File: src/rtl/serial_sub_pkg.sv
// Shared types for the bit-serial subtractor: FSM state encoding and its width.
package serial_sub_pkg;

  localparam int STATE_W = 2;

  typedef enum logic [STATE_W-1:0] {
    IDLE = 2'd0,
    RUN  = 2'd1,
    DONE = 2'd2
  } state_t;

endpackage

File: src/rtl/full_subtractor.sv
// One-bit full subtractor cell: d = a - b - bin, with borrow out.
module full_subtractor (
  input  logic a,
  input  logic b,
  input  logic bin,
  output logic d,
  output logic bout
);

  assign d    = a ^ b ^ bin;
  assign bout = (~a & b) | (~(a ^ b) & bin);

endmodule

File: src/rtl/serial_subtractor.sv
// Bit-serial a - b, LSB first, one full-subtractor cell plus a borrow flop.
// Optional signed-overflow output enabled by defining SERIAL_SUB_OVERFLOW_EN.
//
// Handshakes: a transfer happens on a rising clk edge where valid && ready;
// start_ready is high only in IDLE, done_valid only in DONE, and the result
// stays stable in DONE until done_ready is seen.
module serial_subtractor
  import serial_sub_pkg::*;
#(
  parameter int WIDTH = 8
) (
  input  logic             clk,
  input  logic             rst_n,
  input  logic             start_valid,
  output logic             start_ready,
  input  logic [WIDTH-1:0] a,
  input  logic [WIDTH-1:0] b,
  output logic [WIDTH-1:0] diff,
  output logic             borrow_out,
  output logic             done_valid,
  input  logic             done_ready,
  output logic             busy
`ifdef SERIAL_SUB_OVERFLOW_EN
  ,
  output logic             ovf
`endif
);

  localparam int CW = $clog2(WIDTH) + 1;
  localparam logic [CW-1:0] LAST_BIT = CW'(WIDTH - 1);

  state_t state, next_state;

  logic [WIDTH-1:0] a_sh, b_sh, diff_r;
  logic             bin, borrow_r;
  logic [CW-1:0]    cnt;
  logic             bit_d, bit_bout;
  logic             start_fire, last_bit;

  full_subtractor u_cell (
    .a    (a_sh[0]),
    .b    (b_sh[0]),
    .bin  (bin),
    .d    (bit_d),
    .bout (bit_bout)
  );

  always_ff @(posedge clk) begin
    if (!rst_n) state <= IDLE;
    else        state <= next_state;
  end

  always_comb begin
    next_state  = state;
    start_ready = 1'b0;
    done_valid  = 1'b0;
    busy        = 1'b0;
    start_fire  = 1'b0;
    last_bit    = 1'b0;
    case (state)
      IDLE: begin
        start_ready = 1'b1;
        start_fire  = start_valid;
        if (start_valid) next_state = RUN;
      end
      RUN: begin
        busy     = 1'b1;
        last_bit = (cnt == LAST_BIT);
        if (last_bit) next_state = DONE;
      end
      DONE: begin
        busy       = 1'b1;
        done_valid = 1'b1;
        if (done_ready) next_state = IDLE;
      end
      default: next_state = IDLE;
    endcase
  end

  // Datapath: operands shift right, result bits enter diff from the MSB side.
  always_ff @(posedge clk) begin
    if (!rst_n) begin
      a_sh     <= '0;
      b_sh     <= '0;
      diff_r   <= '0;
      bin      <= 1'b0;
      borrow_r <= 1'b0;
      cnt      <= '0;
    end else if (start_fire) begin
      a_sh <= a;
      b_sh <= b;
      bin  <= 1'b0;
      cnt  <= '0;
    end else if (state == RUN) begin
      diff_r <= {bit_d, diff_r[WIDTH-1:1]};
      a_sh   <= a_sh >> 1;
      b_sh   <= b_sh >> 1;
      bin    <= bit_bout;
      cnt    <= cnt + CW'(1);
      if (last_bit) borrow_r <= bit_bout;
    end
  end

  assign diff       = diff_r;
  assign borrow_out = borrow_r;

`ifdef SERIAL_SUB_OVERFLOW_EN
  logic a_msb, b_msb, ovf_r;

  // On the last bit, bit_d is the result MSB.
  always_ff @(posedge clk) begin
    if (!rst_n) begin
      a_msb <= 1'b0;
      b_msb <= 1'b0;
      ovf_r <= 1'b0;
    end else if (start_fire) begin
      a_msb <= a[WIDTH-1];
      b_msb <= b[WIDTH-1];
    end else if (last_bit) begin
      ovf_r <= (a_msb != b_msb) && (bit_d != a_msb);
    end
  end

  assign ovf = ovf_r;
`endif

endmodule

File: config.mk
export PLATFORM = ihp-sg13g2
export DESIGN_NAME = serial_subtractor
export DESIGN_NICKNAME = d
export VERILOG_FILES = /design/src/rtl/serial_sub_pkg.sv /design/src/rtl/full_subtractor.sv /design/src/rtl/serial_subtractor.sv
export SDC_FILE = /design/constraint.sdc
export NUM_CORES = 1
export LEC_CHECK = 0
export BUFFER_PORTS_ARGS = -buffer_cell sg13g2_buf_1
export CORE_ASPECT_RATIO = 0.75
export CORE_MARGIN = 25
export CORE_UTILIZATION = 38
export DETAILED_ROUTE_END_ITERATION = 12
export HOLD_SLACK_MARGIN = 0.12
export SLEW_MARGIN = 20
export SYNTH_ARGS = -nofsm -noshare
export SYNTH_HDL_FRONTEND = slang
export SYNTH_HIERARCHICAL = 1
export SYNTH_SLANG_ARGS = --single-unit
File: constraint.sdc
create_clock -name clk -period 1.8 [get_ports clk]
set_clock_uncertainty 0.05 [all_clocks]
set_input_delay 0.54 -clock clk [delete_from_list [all_inputs] [get_ports clk]]
set_output_delay 0.54 -clock clk [all_outputs]
set_load 0.005 [all_outputs]
# Yosys cells after proc, flatten, opt, wreduce, memory -nomap -nowiden
# Index checks and enable logic that the tools add are counted.
[totals] ff_bits=32
[op_classes] addsub=1 n_eq_ne=6 n_mux=13 bitwise_logic=9 n_reduce_logical=7
[op_table] operator="2-to-1 mux 8 bit" n=4
[op_table] operator="2-to-1 mux 2 bit" n=3
[op_table] operator="inequality test 2 bit, second input constant" n=3
[op_table] operator="case mux 2 bit (3 select lines)" n=1
[op_table] operator="AND reduction 3 bit" n=2
[op_table] operator="2-to-1 mux 1 bit" n=5
[op_table] operator="adder 4 x 1 -> 4 bit, second input constant" n=1
[op_table] operator="== test 4 x 3 -> 1 bit, second input constant" n=1
[op_table] operator="inverter 1 bit" n=4
[op_table] operator="OR reduction 2 bit" n=2
[op_table] operator="AND 1 bit" n=2
[op_table] operator="== test 2 x 1 -> 1 bit, second input constant" n=1
[op_table] operator="== test 2 bit, second input constant" n=1
[op_table] operator="logical NOT 2 bit" n=1
[op_table] operator="AND reduction 2 bit" n=1
[op_table] operator="nonzero test 2 bit" n=1
[op_table] operator="XOR 1 bit" n=2
[op_table] operator="bitwise OR 1 bit" n=1

# Longest topological paths before layout
# Gate-level depths: netlist (run 1).
[logic_depth] ltp_word=4 mapped_depth=6 ltp_nobuf=4

# By module
# Netlist (run 1), hierarchy kept.
[modules_own_cells] mod="serial_subtractor" instances=1 cells_each=173 area_each_um2=2803.1 seq_area_each_um2=1567.6
[modules_own_cells] mod="full_subtractor" instances=1 cells_each=5 area_each_um2=52.6 seq_area_each_um2=0.0

# Worst setup path after synthesis (run 1)
# Ideal clock, no wire load.
[synth_timing] path_type="register to output" from="reg state[1]" to="out busy" arrival_time_ps=602 t_required_ps=1210 slack_ps=608 stages_incl_launch_ff=5 cell_sequence="dfrbpq_1 > nand2b_1 > buf_2 > buf_2 > nand2_1"
[synth_via] elab_chain_cells=3 elab_cells_between_ends=4 cone_classes="2 x eq/ne; 1 x mux; 1 x reduce/logical"
[synth_lines] element="start: declaration" line_no="serial_subtractor.sv:32" rtl="state_t state, next_state;"
[synth_lines] element="start signal: assignment" line_no="serial_subtractor.sv:50" rtl="else state <= next_state;"
[synth_lines] element="== test 2 x 1 -> 1 bit / == test 2 bit (equally long branches)" line_no="serial_subtractor.sv:60" rtl="case (state)"
[synth_lines] element="OR reduction 2 bit (no line) *"
[synth_lines] element="2-to-1 mux 1 bit *" line_no="serial_subtractor.sv:60"
[synth_lines] element="end: declaration" line_no="serial_subtractor.sv:22" rtl="output logic busy"
# Every way passes the cells marked *; elsewhere a longest branch is shown, timed or not.

# Worst setup path after layout (run 1)
# Same ends and word-level chain as after synthesis.

==> impl_metrics.yaml, run 1 <==
timing:
  max_freq_ghz: 0.692
  min_period_ps: 1450
  drv_fanout: 0
  max_slew_margin_pct: 92.9
  finalCritPeriodShare_pct: 80.3
  hold_viol: 0
  maxSlewViolCount: 0
  rsz0062_at_grt: "no"
  tightest_slew_ps: 177
  setup_viol: 0
  setup_tns_ps: 0
hold_path:
  hold_path.class: "reg -> reg"
final_layout:
  n_antenna_cell: 0
  area_delta_synth_final_pct: 18.9
  drive_gt1_share_pct: 4.40
  final_common_cell: "buf_1"
  fillCellCount: 446
  fin_nets: 272
  mostFrequentLayoutCells: "buf_1, nand2_1, a21oi_1, dfrbpq_1, tiehi"
  stdcell_area_mm2: 0.00339
  fin_cells: 250
logic_synthesis:
  syn_avg_cell_area_um2: 16.0
  synth_xor_area_share_pct: 3.05
  synth_comb_area_leader: "simple AND/OR/NAND/NOR gates"
  synth_top_cell_by_area: "dfrbpq_1"
  synth_compound_area_share_pct: 17.8
  ys_ff_latch: 32
  synthTopCellsByArea: "dfrbpq_1, a21oi_1, nand2_1"
  synthesis.area_mm2: 0.00286
  synth_top_cell_area_share_pct: 54.9
  synthSimpleGateAreaFrac_pct: 18.5
  synth.distinct_cells: 23
  synth.area.mux_share_pct: 0
  syn_inst: 178
  seq_area_frac_synth_pct: 54.9
  yosys_warnings: 4
global_route:
  gr-total-overflow: 0
  grt_max_degree: 9
  grt_usage_pct: 4.05
  grt_pass1_wl_um: 8260
  antenna_found_initial: 0
  grt_pass1_vias: 1377
setup_path:
  cp_data_arrival_time_ps: 860
  crit_path_end_kind: "output port"
  path_max_fanout: 8
  worst_setup_path_start_kind: "flop"
  cp_data_required_time_ps: 1210
  cp-startpoint: "state[1]"
  crit_type: "reg -> out"
  reg2reg_to: "a_sh[7]"
  r2r-start: "state[0]"
  ff2ff_path_depth: 6
  reg2reg_slack_ps: 570
  crit_end: "busy"
clock_network:
  clock_sinks: 32
  root_buffer: "buf_4"
  htreeDepth: 3
  holdBufCountCts: 0
  cts_tree: "done"
  post_cts_resized: 0
  cts_setup_buffers: 0
  numCtsBuffers: 9
  path_clk_slew_ps: 40
  clk_latency_ps: 220
  cts_buffer_depth: 2
placed_design:
  place_area_mm2: 0.00326
  dp.cells: 241
  hpwl_um: 4020
  place.gp.congestion: 0.509
  portBuffers: 31
detailed_routing:
  wl_metal3_um: 2540
  num_vias: 1251
  drtIter0Drc: 51
  drt_wl_total_um: 5120
  routedWlPerCell_um: 20.5
  wl_metal4_um: 32
  drt_pass1_iterations: 4
  via_per_inst: 5.00
  wl_metal2_um: 2550
  drc: 0
  postRouteAntennaNets: 0
  top_layer: "Metal4"
floorplan:
  ios: 32
  die_area_mm2: 0.0188
  fp.dieW_um: 150
  core_area_mm2: 0.00714
  initial_core_util_pct: 40.0
  nWellTaps: 0
  num_rows: 19
  die_h_um: 125
status:
  status: "finished clean"
pwr:
  leakage_nw: 241
  pwr_density_cell_mw_per_mm2: 459
  ir_worst_vdd_mv: 2.87
job:
  maxCapViolCount: 0
==> area by class of cell <==
cell class | count | area, µm² | share of cell area, %
Inverter | 5 | 27.2 | 0.802
Sequential cell | 32 | 1570 | 46.2
Clock buffer | 9 | 131 | 3.85
Multi-Input combinational cell | 129 | 1120 | 33.1
Tie cell | 32 | 232 | 6.84
Timing Repair Buffer | 43 | 312 | 9.19
==> power by group <==
| part | internal, mW | switching (mW) | total, mW |
|---|---|---|---|
| Clock | 0.182 | 0.165 | 0.347 |
| Sequential | 1.03 | 0.0223 | 1.05 |
| Combinational | 0.0584 | 0.104 | 0.162 |
| Total | 1.27 | 0.291 | 1.56 |
==> Yosys cell counts <==
library cell and number:
o21ai_1 18, and3_1 1, a221oi_1 1, nand3_1 2
buf_4 1, nor3_1 1, xor2_1 2, inv_1 5
buf_1 3, nor2b_2 1, buf_2 5, tiehi 1
xnor2_1 4, a21oi_1 33, nand2_2 1, nand2b_1 4
nand4_1 1, a22oi_1 3, buf_8 2, and2_1 2
nor2_1 19, nand2_1 36, dfrbpq_1 32
==> metal layers <==
metal	track usage [%]	vias to the layer above
Metal5	0	-
Metal4	0	0
Metal3	7.40	5
Metal2	8.92	515
Metal1	-	731
==> sequential cells by signal, summed over array words and instances, names as in the netlist <==
name        count
bin             1
borrow_out      1
cnt             4
state           2
diff            8
a_sh            8
b_sh            8
==> cell families (layout without fill, tap and decap cells) <==
kind of cell,Yosys count,after routing
AO/OA/AOI/OAI,55,55
XOR/XNOR,6,6
flip-flops,32,32
other,1,32
buffers and inverters,16,57
AND/OR/NAND/NOR,68,68
==> stage by stage <==
step / power, mW / worst slack [ps] / utilization, % / hold slack, ps
final: 1.56 / 355 / 47.6 / 240
after global routing: 1.63 / 260 / 47.6 / 257
after CTS: 1.57 / 335 / 47.6 / 239
after detailed placement: 1.22 / 428 / 45.7 / 230
after global placement: 1.22 / 433 / 45.7 / 232
after floorplan: 1.18 / 608 / - / 218
==> critical path: stages (launching register included) <==
cell and delay (ps):
dfrbpq_1 240, nand2b_1 220, nand2_1 90, buf_1 90
==> worst min-delay path by stage <==
stage	startpoint	to	slack, ps	cells after the start
floorplan	a_sh[4]	a_sh[3]	220	2
finish	b_sh[4]	b_sh[3]	240	2
global placement	a_sh[4]	a_sh[3]	230	2
CTS	b_sh[2]	b_sh[1]	240	2
global route	b_sh[3]	b_sh[2]	260	2
detailed placement	b_sh[2]	b_sh[1]	230	2
Note: power is estimated with default switching activity, not from simulation.
==> run 2: changes to the inputs <==
==> constraint.sdc (replaced) <==
create_clock -name clk -period 1.4 [get_ports clk]
set_clock_uncertainty 0.05 [all_clocks]
set_input_delay 0.42 -clock clk [delete_from_list [all_inputs] [get_ports clk]]
set_output_delay 0.42 -clock clk [all_outputs]
set_load 0.005 [all_outputs]
==> run 2 against run 1 <==
Net effect:
- total power rose by 29%
- setup slack worse by 210 ps
- via count increased by 2.3%
- highest routed layer unchanged
- hold slack got worse by 1.0 ps
- largest cell class unchanged
- register-to-register slack worse by 320 ps
==> impl_metrics.yaml, run 2 (same netlist as run 1, synthesis figures left out) <==
detailed_routing:
  drtIter0Drc: 67
  wl_metal2_um: 2790
  drt_pass1_iterations: 4
  postRouteAntennaNets: 0
  drt_wl_total_um: 5320
  routedWlPerCell_um: 20.8
  drc: 0
  wl_metal3_um: 2480
  wl_metal4_um: 52
  via_per_inst: 5.02
  num_vias: 1280
status:
  status: "finished clean"
global_route:
  grt_pass1_vias: 1369
  grt_max_degree: 9
  grt_pass1_wl_um: 8580
  antenna_found_initial: 0
  grt_usage_pct: 4.25
  gr-total-overflow: 0
hold_path:
  min_from: "b_sh[5]"
  hold_path.class: "reg -> reg"
  holdPathEnd: "b_sh[4]"
  whs_path_depth: 2
timing:
  drv_fanout: 0
  rsz0062_at_grt: "no"
  maxSlewViolCount: 0
  setup_tns_ps: 0
  hold_viol: 0
  setup_viol: 0
  max_freq_ghz: 0.796
  max_slew_margin_pct: 92.9
  tightest_slew_ps: 178
  finalCritPeriodShare_pct: 89.7
  min_period_ps: 1260
clock_network:
  holdBufCountCts: 0
  htreeDepth: 3
  cts_tree: "done"
  post_cts_resized: 0
  cts_setup_buffers: 0
  clock_sinks: 32
  root_buffer: "buf_4"
  cts_buffer_depth: 2
  path_clk_slew_ps: 40
  numCtsBuffers: 9
  clk_latency_ps: 220
floorplan:
  die_area_mm2: 0.0188
  core_area_mm2: 0.00714
  ios: 32
  num_rows: 19
  nWellTaps: 0
  fp.dieW_um: 150
  die_h_um: 125
  initial_core_util_pct: 40.0
placed_design:
  place.gp.congestion: 0.513
  portBuffers: 31
  place_area_mm2: 0.00330
  hpwl_um: 4300
pwr:
  ir_worst_vdd_mv: 5.73
  leakage_nw: 238
  power.total_mw: 2.01
  pwr_density_cell_mw_per_mm2: 585
setup_path:
  reg2reg_to: "diff[7]"
  ff2ff_path_depth: 5
  cp_data_required_time_ps: 930
  path_max_fanout: 8
  cp_data_arrival_time_ps: 790
  worst_setup_path_start_kind: "flop"
  crit_path_end_kind: "output port"
  r2r-start: "state[1]"
  reg2reg_slack_ps: 250
  crit_type: "reg -> out"
final_layout:
  final_common_cell: "buf_1"
  mostFrequentLayoutCells: "buf_1, nand2_1, a21oi_1, dfrbpq_1, tiehi"
  drive_gt1_share_pct: 5.10
  final_util_pct: 48.1
  area_delta_synth_final_pct: 20.3
  n_antenna_cell: 0
  fillCellCount: 449
  stdcell_area_mm2: 0.00343
  fin_nets: 277
job:
  maxCapViolCount: 0
==> run 2: area by class of cell <==
| class | count | area (µm²) | area share, % |
|---|---|---|---|
| multi-input combinational | 129 | 1120 | 32.8 |
| clock buffer | 9 | 131 | 3.80 |
| sequential | 32 | 1570 | 45.6 |
| tie | 32 | 232 | 6.76 |
| inverter | 5 | 27.2 | 0.792 |
| timing repair buffer | 48 | 352 | 10.2 |
==> run 2: worst max-delay path: stages (launching register included) <==
cell and delay, ps:
dfrbpq_1 270, nand2b_1 160, nand2_1 60, buf_1 90
==> run 2: metal layers <==
metal / up-vias / global-route usage, % / share of wire [%]
Metal4: 0 / 0 / 0.98
Metal3: 15 / 7.11 / 47
Metal5: - / 0 / 0
Metal2: 527 / 10.2 / 52
Metal1: 738 / - / -
==> run 2: worst max-delay path by stage <==
stage	to	slack, ps	depth (start not counted)	from
after floorplan	busy	330	4	state[1]
after global placement	b_sh[5]	180	5	start_valid
after detailed placement	b_sh[2]	180	5	start_valid
after CTS	busy	120	3	state[1]
after global routing	busy	50	3	state[1]
final	busy	140	3	state[1]
==> run 2: per-stage QoR <==
stage	instances	hold slack (ps)	setup slack [ps]
after floorplan	209	218	328
after global placement	246	227	181
after detailed placement	246	233	180
after CTS	255	242	123
after global routing	255	257	50.4
final	255	239	144
==> run 2: where the power goes <==
group,total [mW],switching [mW],internal (mW)
Sequential,1.35,0.0292,1.32
Combinational,0.220,0.139,0.0804
Clock,0.437,0.203,0.234
Total,2.01,0.371,1.64
==> run 3: changes to the inputs <==
--- a/config.mk
+++ b/config.mk
@@ -5,13 +5,13 @@
 export SDC_FILE = /design/constraint.sdc
 export NUM_CORES = 1
 export LEC_CHECK = 0
+export ABC_AREA = 1
 export BUFFER_PORTS_ARGS = -buffer_cell sg13g2_buf_1
 export CORE_ASPECT_RATIO = 0.75
 export CORE_MARGIN = 25
 export CORE_UTILIZATION = 38
 export DETAILED_ROUTE_END_ITERATION = 12
 export HOLD_SLACK_MARGIN = 0.12
-export SLEW_MARGIN = 20
 export SYNTH_ARGS = -nofsm -noshare
 export SYNTH_HDL_FRONTEND = slang
 export SYNTH_HIERARCHICAL = 1
==> constraint.sdc (replaced) <==
create_clock -name clk -period 1.3 [get_ports clk]
set_clock_uncertainty 0.05 [all_clocks]
set_input_delay 0.39 -clock clk [delete_from_list [all_inputs] [get_ports clk]]
set_output_delay 0.39 -clock clk [all_outputs]
set_load 0.005 [all_outputs]
==> run 3 against run 2 <==
Net effect:
- clock-buffer cell count unchanged
- sequential power grew 6%
- largest cell class unchanged
- setup slack got worse by 49 ps
- non-clock buffer count shrank 2
- cell area is 5.3% higher
- critical path depth rose by 1
- synthesized cell count up 15%
- die area up 4.2%
- clock power increased by 10%
- highest routed layer unchanged
- global-route usage down 0.19 points
- total power is 4.5% higher
- critical endpoint unchanged
==> impl_metrics.yaml, run 3 <==
detailed_routing:
  via_per_inst: 5.10
  postRouteAntennaNets: 0
  wl_metal4_um: 80
  drt_pass1_iterations: 4
  wl_metal2_um: 3020
  drtIter0Drc: 81
  wl_metal3_um: 2230
  drc: 0
  routedWlPerCell_um: 19.1
  drt_wl_total_um: 5330
  num_vias: 1424
global_route:
  grt_usage_pct: 4.05
  grt_pass1_vias: 1496
  gr-total-overflow: 0
  antenna_found_initial: 0
  grt_max_degree: 9
  grt_pass1_wl_um: 8760
clock_network:
  path_clk_slew_ps: 40
  clk_latency_ps: 220
  root_buffer: "buf_4"
  cts_buffer_depth: 2
  clock_sinks: 32
  cts_tree: "done"
  htreeDepth: 3
  numCtsBuffers: 9
logic_synthesis:
  synthesis.area_mm2: 0.00305
  synthMostInstantiatedCell: "nand2_1"
  ys_ff_latch: 32
  seq_area_frac_synth_pct: 51.4
  synth_top_cell_area_share_pct: 51.4
  yosys_warnings: 4
  synth.distinct_cells: 21
  synth_top_cell_by_area: "dfrbpq_1"
  synth_top_flop_cell: "dfrbpq_1"
  synthTopCellsByArea: "dfrbpq_1, nand2_1, a21oi_1"
  ys_top_cells_by_count: "nand2_1, dfrbpq_1, a21oi_1"
  syn_avg_cell_area_um2: 14.9
  syn_inst: 204
pwr:
  power.net_switching_uw: 366
  power.total_mw: 2.10
  pwr-share-comb_pct: 8.8
  swShare_pct: 17.4
  power_frac_clock_pct: 22.9
  p_int_mw: 1.73
  ir_worst_vdd_mv: 4.72
  pwr-share-seq_pct: 68.3
  pwr_density_cell_mw_per_mm2: 580
  leakage_nw: 266
final_layout:
  fillCellCount: 496
  area_delta_synth_final_pct: 18.7
  final_common_cell: "nand2_1"
  drive_gt1_share_pct: 7.89
  n_antenna_cell: 0
  mostFrequentLayoutCells: "nand2_1, buf_1, tiehi, dfrbpq_1, a21oi_1"
  fin_cells: 279
  fin_nets: 301
timing:
  tightest_slew_ps: 186
  finalCritPeriodShare_pct: 92.7
  maxSlewViolCount: 0
  drv_fanout: 0
  max_slew_margin_pct: 92.6
  setup_tns_ps: 0
  max_freq_ghz: 0.830
  setup_viol: 0
  hold_viol: 0
  rsz0062_at_grt: "no"
  min_period_ps: 1200
floorplan:
  initial_core_util_pct: 39.3
  fp.dieW_um: 153
  core_area_mm2: 0.00777
  nWellTaps: 0
  num_rows: 20
  die_h_um: 128
  ios: 32
  die_area_mm2: 0.0196
placed_design:
  hpwl_um: 4160
  portBuffers: 31
  place.gp.congestion: 0.471
  dp.cells: 270
setup_path:
  cp_data_arrival_time_ps: 760
  crit_path_end_kind: "output port"
  worst_setup_path_start_kind: "flop"
  cp_data_required_time_ps: 860
  crit_type: "reg -> out"
  path_max_fanout: 8
job:
  maxCapViolCount: 0
hold_path:
  hold_path.class: "reg -> reg"
status:
  status: "finished clean"
run 3: cell count changes after synthesis, sizes merged, moves of 2 or more:
cell    previous run  this run
nand2             37        62
nor2              19        14
xnor2              4         0
nand3b             0        11
nor2b              1         4
a21oi             33        24
nand3              2        14
nor3               1         3
o21ai             18        10
inv                5        13
and2               2         0
xor2               2         0
run 3: through the flow:
stage	util (%)	setup slack, ps	hold WS (ps)	area, µm²
final	46.6	95.3	241	3620
after global routing	46.6	21.4	262	3620
after CTS	46.5	34.1	243	3610
after detailed placement	44.8	125	232	3480
after global placement	44.8	150	228	3480
after floorplan	-	295	223	3270
run 3: layout make-up:
type | count | area, µm² | share of cell area, %
Sequential cell | 32 | 1570 | 43.4
Multi-Input combinational cell | 147 | 1270 | 35.1
Timing Repair Buffer | 46 | 336 | 9.28
Tie cell | 32 | 232 | 6.42
Clock buffer | 9 | 131 | 3.61
Inverter | 13 | 81.6 | 2.26
run 3: kinds of logic after synthesis:
| logic type | after synthesis | synth area share [%] |
|---|---|---|
| simple gates | 111 | 30.7 |
| compound gates | 36 | 10.8 |
| flops | 32 | 51.4 |
| buf+inv | 24 | 6.85 |
| other cells | 1 | 0.238 |
run 3: worst paths after layout:
path | startpoint | to | slack, ps | cells after the start
max reg2reg | state[1] | b_sh[5] | 220 | 6
max | state[1] | busy | 100 | 4
min reg2reg | borrow_out | borrow_out | 240 | 2
min | borrow_out | borrow_out | 240 | 2
run 3: power groups by stage:
stage               registers [mW]  logic [mW]  clock network (mW)
floorplan                     1.44       0.138                   0
global route                  1.44       0.217               0.538
CTS                           1.43       0.187               0.497
finish                        1.43       0.185               0.481
detailed placement            1.45       0.186                   0
global placement              1.45       0.184                   0
run 3: what timing repair did:
| action | 4_1_cts | 5_1_grt |
|---|---|---|
| gates cloned | 0 | 0 |
| endpoints found under the setup margin | 1 | 2 |
| setup buffers | 0 | 0 |
| hold buffers | 0 | 0 |
| resized for setup | 1 | 2 |
run 3: critical path, stage by stage, from the launching register on:
cell	delay (ps)
dfrbpq_1	240
inv_4	70
nor2_2	70
nand2b_1	80
buf_1	80
run 3: metal layers:
layer	global-route usage, %	part of all wire, %	up-vias
Metal1	-	-	810
Metal2	10.6	57	600
Metal3	6.20	42	14
Metal4	0	1.5	0
Metal5	0	0	-
